File: src/rtl/pc_unit.sv
// Fetch-stage PC owner: next-PC selection (ret > call > jmp > branch > seq)
// plus a circular return-address stack that silently overwrites on overflow.
module pc_unit #(
  parameter int PC_W      = 12,
  parameter int RESET_PC  = 0,
  parameter int INC       = 1,
  parameter int RAS_DEPTH = 4
) (
  input  logic            clk,
  input  logic            rst,
  input  logic            stall,
  input  logic            br_taken,
  input  logic [PC_W-1:0] br_pc,
  input  logic            jmp,
  input  logic            call,
  input  logic [PC_W-1:0] jmp_pc,
  input  logic            ret,
  output logic [PC_W-1:0] pc,
  output logic [PC_W-1:0] npc,
  output logic            ras_empty,
  output logic            ras_full,
  output logic            ras_err
);
  localparam int PW = $clog2(RAS_DEPTH);
  localparam int CW = PW + 1;
  localparam logic [CW-1:0] FULL_CNT = CW'(RAS_DEPTH);
  localparam logic [PW-1:0] PTR_ONE  = PW'(1);
  localparam logic [CW-1:0] CNT_ONE  = CW'(1);

  logic [RAS_DEPTH-1:0][PC_W-1:0] ras_q;
  logic [PW-1:0]                  ptr_q;
  logic [CW-1:0]                  cnt_q, cnt_d;
  logic [PC_W-1:0]                pc_inc;
  logic [PW-1:0]                  ptr_nxt;
  logic                           push, pop, err_d, is_full;

  assign pc_inc  = pc + PC_W'(INC);
  assign ptr_nxt = ptr_q + PTR_ONE;
  assign is_full = (cnt_q == FULL_CNT);

  always_comb begin
    npc   = pc_inc;
    push  = 1'b0;
    pop   = 1'b0;
    err_d = 1'b0;
    if (rst) begin
      npc = PC_W'(RESET_PC);
    end else if (stall) begin
      npc = pc;
    end else if (ret) begin
      // A ret with a simultaneous call never pushes; the pair is flagged.
      if (cnt_q != '0) begin
        npc = ras_q[ptr_q];
        pop = 1'b1;
      end else begin
        err_d = 1'b1;
      end
      if (call) err_d = 1'b1;
    end else if (call) begin
      npc  = jmp_pc;
      push = 1'b1;
    end else if (jmp) begin
      npc = jmp_pc;
    end else if (br_taken) begin
      npc = br_pc;
    end
  end

  always_comb begin
    cnt_d = cnt_q;
    if (push && !is_full) cnt_d = cnt_q + CNT_ONE;
    else if (pop)         cnt_d = cnt_q - CNT_ONE;
  end

  always_ff @(posedge clk) begin
    if (rst) begin
      pc        <= PC_W'(RESET_PC);
      ras_q     <= '0;
      ptr_q     <= '0;
      cnt_q     <= '0;
      ras_empty <= 1'b1;
      ras_full  <= 1'b0;
      ras_err   <= 1'b0;
    end else begin
      pc        <= npc;
      cnt_q     <= cnt_d;
      ras_empty <= (cnt_d == '0);
      ras_full  <= (cnt_d == FULL_CNT);
      ras_err   <= err_d;
      // Pointer names the top entry; a push into a full stack lands on the oldest slot.
      if (push) begin
        ras_q[ptr_nxt] <= pc_inc;
        ptr_q          <= ptr_nxt;
      end else if (pop) begin
        ptr_q <= ptr_q - PTR_ONE;
      end
    end
  end
endmodule

File: config.mk
export PLATFORM = ihp-sg13g2
export DESIGN_NAME = pc_unit
export DESIGN_NICKNAME = d
export VERILOG_FILES = /design/src/rtl/pc_unit.sv
export SDC_FILE = /design/constraint.sdc
export NUM_CORES = 1
export LEC_CHECK = 0
export ABC_AREA = 0
export BUFFER_PORTS_ARGS = -buffer_cell sg13g2_buf_2
export CORE_UTILIZATION = 42
export DETAILED_ROUTE_END_ITERATION = 12
export GPL_ROUTABILITY_DRIVEN = 0
export SYNTH_ARGS = -nofsm -noshare
export SYNTH_HDL_FRONTEND = slang
export SYNTH_SLANG_ARGS = --single-unit
File: constraint.sdc
create_clock -name clk -period 1.94 [get_ports clk]
set_input_delay 0.097 -clock clk [delete_from_list [all_inputs] [get_ports clk]]
set_output_delay 0.097 -clock clk [all_outputs]
set_load 0.01 [all_outputs]
==> metrics.yaml, run 1 <==
setup_path:
  cpLargestDelayFamily: "compound AO/OA/AOI/OAI gates"
  cp-start-kind: "flip-flop"
  r2r_start: "pc[4]"
  cp_data_required_time_ns: 1.84
  worstRegToRegCells: 6
  end_kind: "primary output"
  crit_slowest_cell: "dfrbpq_1"
  critical_path_arrival_ns: 1.68
  r2r_setup_slack_ns: 0.51
  timing.rr.end: "ras_q[23]"
  crit_path_max_fanout: 7
  critPathBufInv: 3
  path_cells: "nand4_1, buf_4, buf_1, or3_2, a21o_1, a221oi_1, a21oi_1, buf_2"
  crit_type: "reg -> out"
  slowest_delay_ns: 0.26
detailed_routing:
  wl_mm: 16.6
  wl_metal4_um: 754
  wl_per_cell_um: 25.0
  route.detailed.drc: 0
  vias: 3997
  wl_metal2_mm: 8.23
  routed_via_density: 6.01
  dr_wl_metal3_mm: 7.62
  ant_nets: 0
  drt_iter0_drc: 179
  firstDrtPassIters: 5
global_route:
  grt_use_total: 0.0787
  grt_pass1_vias: 4006
  grt_overflow_total: 0
  grt_max_degree: 17
  grt_pass1_wl_mm: 26.0
  antenna_found_initial: 0
timing:
  fin_crit_sh: 0.913
  worst_pin_slew_ns: 0.415
  period_needed_ns: 1.77
  rsz0062_at_grt: "false"
  setup_violations: 0
  relSlewSlack: 0.835
  hold_viol: 0
  drv_slew: 0
  fin_skew_ns: 0.0114
  tns_ns: 0
  max_freq_ghz: 0.564
  fanout_violations: 1
synth:
  ys_seq_elements: 68
  synth_area_leaders: "dfrbpq_1 43%, nor2_1 11%, nor3_1 6.9%"
  synth-main-ff-cell: "dfrbpq_1"
  synth_top_area_share: 0.434
  yosysWarningCount: 1
  synth_cells: 505
  synthTopCellsByCount: "114 x nor2_1, 68 x dfrbpq_1, 58 x nor3_1, 37 x buf_1, 27 x a21oi_1"
  yosysMostFrequentCell: "nor2_1"
  netlist_area_sq_um: 7680
  synth.distinct_cells: 33
  syn_avg_cell_area_sq_um: 15.2
  yosysSeqAreaShare: 0.434
  synth_top_area_cell: "dfrbpq_1"
cts:
  clock_latency_ns: 0.34
  cts.sinks: 68
  h-tree-depth: 4
  cts.clk_slew.worst_paths_ns: 0.04
  clk_path_buf_depth: 2
  root_buffer: "buf_4"
  cts_made_buffers: 17
  cts_tree: "done"
final_layout:
  fillers: 1052
  drive_above_1_share: 0.134
  area_delta_synth_final_pct: 19.1
  n_antenna_cell: 0
  multi_input_area_sq_um: 3800
  nets: 686
  layoutNonFillerInstCount: 665
  seqCellArea_sq_um: 3330
power:
  p_int_mw: 2.68
  total_leakage_power_nw: 582
  total_power_mw: 3.30
  ir_worst_vdd_mv: 4.32
  switching_share: 0.187
  pwr-share-clk: 0.326
  p_switching_uw: 616
  power.density_nw_per_um2: 361
  comb_power_share: 0.082
  p_seq_frac: 0.592
placed_design:
  io_buffer_count: 57
  placed_cells: 629
  hpwl_mm: 12.8
die:
  initial_utilization: 0.430
  core_region_area_sq_um: 17800
  pin_count: 58
  taps: 0
  die_h_um: 170
  fp.dieArea_sq_um: 29000
  die_w_um: 170
  std_cell_rows: 35
worst_hold_path:
  holdPathStages: 3
  worstHoldPathType: "in -> reg"
  min-delay-start: "stall"
  min_to: "pc[7]"
status:
  outcome: "finished with violations"
  violations: "fanout limit"
job:
  drv_cap: 0
[per-layer routing]
metal | GRT usage | part of all wire | vias up
Metal1 | - | - | 2049
Metal4 | 0.00157 | 0.045 | 2
Metal5 | 0 | 0.00054 | -
Metal2 | 0.193 | 0.50 | 1831
Metal3 | 0.128 | 0.46 | 115
[per-stage QoR]
stage          setup slack (ns)   util  area, sq um  hold WS, ns
5_1_grt                 0.00810  0.513         9150       0.0488
4_1_cts                  0.0277  0.511         9110       0.0424
6_report                  0.168  0.513         9150       0.0584
3_3_place_gp              0.406  0.483         8620        0.298
2_1_floorplan             0.632      -         8160        0.212
3_5_place_dp              0.321  0.483         8620        0.300
[final cells by class]
| cell class | instances | share of cell area |
|---|---|---|
| multi-input combinational | 367 | 0.415 |
| timing repair buffer | 114 | 0.105 |
| clock inverter | 12 | 0.00714 |
| clock buffer | 17 | 0.0428 |
| tie | 68 | 0.0540 |
| inverter | 19 | 0.0113 |
| sequential | 68 | 0.364 |
[power groups by stage]
stage	sequential (mW)	clock, mW	combinational (mW)
floorplan	1.96	0	0.183
global placement	1.97	0	0.260
detailed placement	1.97	0	0.263
CTS	1.95	1.09	0.266
global route	1.95	1.15	0.299
finish	1.95	1.08	0.269
[state kept, by name, summed over array words and instances (netlist names)]
name,flops
ras_empty,1
ptr_q,2
cnt_q,3
pc,12
ras_full,1
ras_err,1
ras_q,48
[worst max path at each step]
stage / from / endpoint / slack, ns / cells after the start
after floorplan: pc[6] / npc[9] / 0.63 / 7
after global placement: pc[1] / npc[11] / 0.41 / 6
after detailed placement: pc[1] / npc[4] / 0.32 / 6
after CTS: pc[4] / npc[11] / 0.03 / 6
after global routing: pc[0] / npc[1] / 0.008 / 7
final: pc[1] / npc[9] / 0.17 / 8
[cells in the final DEF (no fill, tap or decap)]
| cell | synthesis | layout |
|---|---|---|
| a21o_1 | 7 | 7 |
| a21oi_1 | 27 | 27 |
| a21oi_2 | 1 | 1 |
| a221oi_1 | 10 | 10 |
| and2_1 | 6 | 6 |
| and3_1 | 1 | 1 |
| and4_1 | 2 | 2 |
| buf_1 | 37 | 50 |
| buf_2 | 9 | 61 |
| buf_4 | 1 | 3 |
| buf_8 | 3 | 16 |
| dfrbpq_1 | 68 | 68 |
| dlygate4sd3_1 | 0 | 1 |
| inv_1 | 19 | 31 |
| mux2_1 | 6 | 6 |
| mux4_1 | 12 | 12 |
| nand2_1 | 13 | 13 |
| nand2b_1 | 8 | 8 |
| nand3_1 | 19 | 19 |
| nand3b_1 | 6 | 6 |
| nand4_1 | 8 | 8 |
| nor2_1 | 114 | 114 |
| nor2b_1 | 3 | 3 |
| nor3_1 | 58 | 58 |
| nor3_2 | 6 | 6 |
| nor4_1 | 14 | 14 |
| nor4_2 | 1 | 1 |
| o21ai_1 | 25 | 25 |
| or2_1 | 5 | 5 |
| or3_1 | 1 | 1 |
| or3_2 | 1 | 1 |
| tiehi | 1 | 68 |
| xnor2_1 | 12 | 12 |
| xor2_1 | 1 | 1 |
[what timing repair did]
action,4_1_cts,5_1_grt
endpoints found under the setup margin,2,7
hold buffers,1,0
setup buffers,2,4
gates resized for setup,0,1
pin swaps,2,4
endpoints found under the hold margin,1,0
[logic make-up after synthesis]
family	share of synthesized area
flip-flops	0.434
AND/OR/NAND/NOR	0.303
AO/OA/AOI/OAI	0.0938
other	0.000945
XOR/XNOR	0.0246
multiplexers	0.0737
buffers and inverters	0.0702
[worst reg2reg max path, stage by stage (launching register included)]
cell      delay, ns
dfrbpq_1       0.29
nand4_1        0.15
buf_2          0.12
nor4_2         0.24
xnor2_1        0.32
nor2_1         0.11
nor3_2         0.08
No activity file was read; power rests on OpenSTA's default activity.
==> run 2: changes to the inputs <==
Settings changed: CORE_ASPECT_RATIO set to 0.5.
==> run 2 against run 1 <==
  * The run still ends with fanout limit unresolved
  * Maximum frequency is 2.1% higher
  * Utilization increased by 3.5 points
  * Hold slack worse by 0.014 ns
  * Sequential cell count unchanged
  * Combinational power is 1% higher
  * Critical endpoint is now npc[11]
  * Largest cell class unchanged
  * Largest power group unchanged
  * Highest routed layer unchanged
==> metrics.yaml, run 2 (synthesis results as in run 1) <==
status:
  outcome: "finished with violations"  # unchanged
  violations: "fanout limit"  # unchanged
final_layout:
  n_antenna_cell: 0  # unchanged
  drive_above_1_share: 0.135  # was 0.134
  layoutNonFillerInstCount: 661  # was 665
  multi_input_area_sq_um: 3800  # unchanged
  final_cell_mix: "114 x nor2_1, 68 x dfrbpq_1, 68 x tiehi"  # unchanged
  final_common_cell: "nor2_1"  # unchanged
  top_regs: "ras_q (48), pc (12), cnt_q (3)"  # unchanged
  seqCellArea_sq_um: 3330  # unchanged
  regMostFlops: "ras_q"  # unchanged
  fillers: 985  # was 1052
  nets: 682  # was 686
  largest_register_ffs: 48  # unchanged
  area_delta_synth_final_pct: 23.3  # was 19.1%
timing:
  drv_slew: 0  # unchanged
  relSlewSlack: 0.833  # was 0.835
  fin_skew_ns: 0.00389  # was 0.0114 ns
  rsz0062_at_grt: "false"  # unchanged
  max_freq_ghz: 0.576  # was 0.564 GHz
  layout_setup_ws_ns: 0.203  # was 0.168 ns
  worst_pin_slew_ns: 0.419  # was 0.415 ns
  period_needed_ns: 1.74  # was 1.77 ns
  setup_violations: 0  # unchanged
  fanout_violations: 1  # unchanged
  tns_ns: 0  # unchanged
  hold_viol: 0  # unchanged
  fin_crit_sh: 0.895  # was 0.913
setup_path:
  crit_path_max_fanout: 7  # unchanged
  critical_path_arrival_ns: 1.64  # was 1.68 ns
  cp-start-kind: "flip-flop"  # unchanged
  crit_type: "reg -> out"  # unchanged
  slowest_delay_ns: 0.27  # was 0.26 ns
  crit_slowest_cell: "nor4_2"  # was dfrbpq_1
  path_cells: "nand4_1, buf_1, nor4_2, mux2_1, o21ai_1, a21oi_1, buf_2"  # was nand4_1, buf_4, buf_1, or3_2, a21o_1, a221oi_1, a21oi_1, buf_2
  cp_data_required_time_ns: 1.84  # about the same
  end_kind: "primary output"  # unchanged
placed_design:
  placed_cells: 630  # was 629
  io_buffer_count: 57  # unchanged
  post-place-ws_ns: 0.442  # was 0.321 ns
  hpwl_mm: 13.4  # was 12.8 mm
die:
  fp.dieArea_sq_um: 29500  # was 29000 sq um
  pin_count: 58  # unchanged
  std_cell_rows: 24  # was 35
  initial_utilization: 0.444  # was 0.430
  taps: 0  # unchanged
  die_w_um: 226  # was 170 um
  core_region_area_sq_um: 17300  # was 17800 sq um
  die_h_um: 131  # was 170 um
cts:
  clock_latency_ns: 0.30  # was 0.34 ns
  clk_path_buf_depth: 2  # unchanged
  hold_buffers: 0  # was 1
  h-tree-depth: 4  # unchanged
  post_cts_resized: 0  # unchanged
  post-cts-setup-buffer-count: 0  # was 2
  cts.clk_slew.worst_paths_ns: 0.03  # was 0.04 ns
  cts.sinks: 68  # unchanged
  cts_made_buffers: 17  # unchanged
  cts_tree: "done"  # unchanged
  root_buffer: "buf_8"  # was buf_4
detailed_routing:
  wl_per_cell_um: 26.0  # was 25.0 um
  vias: 3909  # was 3997
  firstDrtPassIters: 4  # was 5
  drt_iter0_drc: 210  # was 179
  ant_nets: 0  # unchanged
  routed_via_density: 5.91  # was 6.01
  route.detailed.drc: 0  # unchanged
  wl_mm: 17.2  # was 16.6 mm
power:
  power.density_nw_per_um2: 423  # was 361 nW/um^2
  total_leakage_power_nw: 535  # was 582 nW
  total_power_mw: 4.00  # was 3.30 mW
  ir_worst_vdd_mv: 6.29  # was 4.32 mV
worst_hold_path:
  worstHoldPathType: "in -> reg"  # unchanged
global_route:
  grt_use_total: 0.0788  # was 0.0787
  antenna_found_initial: 0  # unchanged
  grt_pass1_vias: 3987  # was 4006
  grt_pass1_wl_mm: 26.6  # was 26.0 mm
  grt_overflow_total: 0  # unchanged
  grt_max_degree: 17  # unchanged
job:
  drv_cap: 0  # unchanged
run 2: critical path: cells and delay by family (launching register included):
family | cells | cell delay [ns]
and+or+nand+nor | 2 | 0.40
DFF | 1 | 0.26
buffers and inverters | 2 | 0.26
muxes | 1 | 0.22
AOI/OAI and AO/OA | 2 | 0.22
run 2: final timing paths:
path | from | endpoint | slack (ns) | depth (start not counted)
worst max-delay path | pc[1] | npc[11] | 0.20 | 7
worst min-delay path | call | ras_err | 0.04 | 3
worst max register to register | pc[1] | ras_q[35] | 0.50 | 6
worst min register to register | ras_q[36] | ras_q[36] | 0.31 | 2
run 2: report_power, final:
part	switching (mW)	internal, mW	total, mW
combinational	0.163	0.109	0.273
sequential	0.0233	1.93	1.96
clock	0.518	1.25	1.77
total	0.704	3.29	4.00
run 2: area by class of cell:
cell class / count / share of cell area
Timing Repair Buffer: 110 / 0.0976
Clock inverter: 12 / 0.00690
Clock buffer: 17 / 0.0792
Tie cell: 68 / 0.0521
Multi-Input combinational cell: 367 / 0.401
Inverter: 19 / 0.0109
Sequential cell: 68 / 0.352
run 2: metal layers:
metal,global-route usage,wire (um)
Metal2,0.167,7940
Metal3,0.147,8660
Metal4,0.00193,456
Metal5,0.00106,165
run 2: through the flow:
step	cell area, sq um	hold slack [ns]	util
after global placement	8630	0.301	0.499
after floorplan	8160	0.212	-
after global routing	9470	0.0357	0.548
final	9470	0.0447	0.548
after detailed placement	8630	0.303	0.499
after CTS	9440	0.0171	0.546
==> run 3: changes to the inputs <==
Settings changed: CELL_PAD_IN_SITES_DETAIL_PLACEMENT set to 0, CELL_PAD_IN_SITES_GLOBAL_PLACEMENT set to 1, PLACE_DENSITY_LB_ADDON set to 0.1.
==> run 3 against run 2 <==
  * The flow still finishes with violations (fanout limit)
  * Critical path depth did not move
  * Clock power barely moved
  * Utilization up 0.14 points
  * Largest power group unchanged
==> metrics.yaml, run 3 (synthesis results as in run 1) <==
detailed_routing:
  wl_metal2_mm: 8.55  # was 7.94 mm
  wl_metal4_um: 343  # was 456 um
  vias: 3873  # was 3909
  dr_wl_metal3_mm: 9.13  # was 8.66 mm
  route.detailed.drc: 0  # unchanged
  firstDrtPassIters: 4  # unchanged
  wl_per_cell_um: 27.4  # was 26.0 um
  routed_via_density: 5.84  # was 5.91
  wl_mm: 18.1  # was 17.2 mm
  ant_nets: 0  # unchanged
  highest-signal-layer: "Metal5"  # unchanged
  drt_iter0_drc: 175  # was 210
global_route:
  grt_use_total: 0.0830  # was 0.0788
  antenna_found_initial: 0  # unchanged
  grt_pass1_vias: 3940  # was 3987
  grt_pass1_wl_mm: 27.6  # was 26.6 mm
  grt_max_degree: 17  # unchanged
  grt_overflow_total: 0  # unchanged
power:
  power.density_nw_per_um2: 423  # about the same
  ir_worst_vdd_mv: 5.93  # was 6.29 mV
  total_leakage_power_nw: 527  # was 535 nW
timing:
  tns_ns: 0  # unchanged
  drv_slew: 0  # unchanged
  fin_skew_ns: 0.0145  # was 0.00389 ns
  worst_pin_slew_ns: 0.438  # was 0.419 ns
  period_needed_ns: 1.79  # was 1.74 ns
  setup_violations: 0  # unchanged
  hold_viol: 0  # unchanged
  fin_crit_sh: 0.925  # was 0.895
  max_freq_ghz: 0.558  # was 0.576 GHz
  layout_setup_ws_ns: 0.146  # was 0.203 ns
  fanout_violations: 1  # unchanged
  relSlewSlack: 0.825  # was 0.833
  rsz0062_at_grt: "false"  # unchanged
setup_path:
  cp_data_required_time_ns: 1.84  # about the same
  end_kind: "primary output"  # unchanged
  crit_path_max_fanout: 8  # was 7
  crit_type: "reg -> out"  # unchanged
  critPathBufInv: 2  # unchanged
  cpLargestDelayFamily: "buffers and inverters"  # was simple AND/OR/NAND/NOR gates
  crit_slowest_cell: "buf_1"  # was nor4_2
  slowest_delay_ns: 0.33  # was 0.27 ns
  critical_path_arrival_ns: 1.70  # was 1.64 ns
  cp-start-kind: "flip-flop"  # unchanged
  path_cells: "buf_1, mux4_1, nand3b_1, o21ai_1, nor4_1, a21o_1, buf_2"  # was nand4_1, buf_1, nor4_2, mux2_1, o21ai_1, a21oi_1, buf_2
cts:
  cts.clk_slew.worst_paths_ns: 0.03  # about the same
  clock_latency_ns: 0.30  # about the same
  clk_path_buf_depth: 2  # unchanged
  root_buffer: "buf_8"  # unchanged
  h-tree-depth: 4  # unchanged
  cts_made_buffers: 17  # unchanged
  cts_tree: "done"  # unchanged
  cts.sinks: 68  # unchanged
status:
  outcome: "finished with violations"  # unchanged
  violations: "fanout limit"  # unchanged
final_layout:
  nets: 684  # was 682
  drive_above_1_share: 0.134  # was 0.135
  largest_register_ffs: 48  # unchanged
  top_regs: "ras_q (48), pc (12), cnt_q (3)"  # unchanged
  n_antenna_cell: 0  # unchanged
  fillers: 1016  # was 985
  layoutNonFillerInstCount: 663  # was 661
  multi_input_area_sq_um: 3800  # unchanged
  area_delta_synth_final_pct: 23.6  # was 23.3%
  seqCellArea_sq_um: 3330  # unchanged
  final_cell_mix: "114 x nor2_1, 68 x dfrbpq_1, 68 x tiehi"  # unchanged
  regMostFlops: "ras_q"  # unchanged
  final_common_cell: "nor2_1"  # unchanged
placed_design:
  post-place-ws_ns: 0.411  # was 0.442 ns
  placed_cells: 629  # was 630
  hpwl_mm: 13.8  # was 13.4 mm
  io_buffer_count: 57  # unchanged
die:
  initial_utilization: 0.444  # unchanged
  taps: 0  # unchanged
  pin_count: 58  # unchanged
  die_h_um: 131  # unchanged
  fp.dieArea_sq_um: 29500  # unchanged
  std_cell_rows: 24  # unchanged
  core_region_area_sq_um: 17300  # unchanged
  die_w_um: 226  # unchanged
worst_hold_path:
  worstHoldPathType: "in -> reg"  # unchanged
job:
  drv_cap: 0  # unchanged
## run 3: changes by cell type in the layout (fill, tap and decap cells not counted)
cell           before  now
buf_1              47   48
dlygate4sd3_1       0    1
## run 3: metrics by stage
step | instance area (sq um) | hold slack [ns] | util | power (mW)
floorplan | 8160 | 0.212 | - | 2.15
global placement | 8610 | 0.274 | 0.498 | 2.25
detailed placement | 8610 | 0.275 | 0.498 | 2.25
CTS | 9450 | 0.00447 | 0.546 | 4.04
global route | 9490 | 0.0227 | 0.549 | 4.14
finish | 9490 | 0.0213 | 0.549 | 4.01
## run 3: per-layer routing
metal / vias to the layer above / track usage
Metal2: 1745 / 0.177
Metal1: 2056 / -
Metal4: 4 / 0.000148
Metal5: - / 0.00188
Metal3: 68 / 0.154
## run 3: final cells by class
| cell class | count | area share |
|---|---|---|
| Multi-Input combinational cell | 367 | 0.400 |
| Inverter | 19 | 0.0109 |
| Clock inverter | 12 | 0.00688 |
| Tie cell | 68 | 0.0520 |
| Clock buffer | 17 | 0.0790 |
| Sequential cell | 68 | 0.351 |
| Timing Repair Buffer | 112 | 0.0998 |
## run 3: report_power, final
group | total (mW) | switching (mW) | internal, mW
Combinational | 0.278 | 0.167 | 0.111
Clock | 1.78 | 0.527 | 1.25
Sequential | 1.96 | 0.0223 | 1.93
## run 3: path summary, 6_finish.rpt
check	start	end	cells past startpoint	slack, ns
hold reg to reg	ras_q[36]	ras_q[36]	2	0.31
hold / removal	call	ras_err	3	0.02
setup / recovery	ptr_q[0]	npc[4]	7	0.15
setup reg to reg	pc[0]	ras_q[45]	7	0.51
## run 3: timing repair
action	in CTS	in global routing
setup buffers	0	4
endpoints found under the hold margin	3	0
hold buffers	1	0
endpoints found under the setup margin	0	4
resized for setup	0	0
## run 3: worst min-delay path: stages
cell	delay [ns]
buf_2	0.08
nor2_1	0.07
nor2b_1	0.04
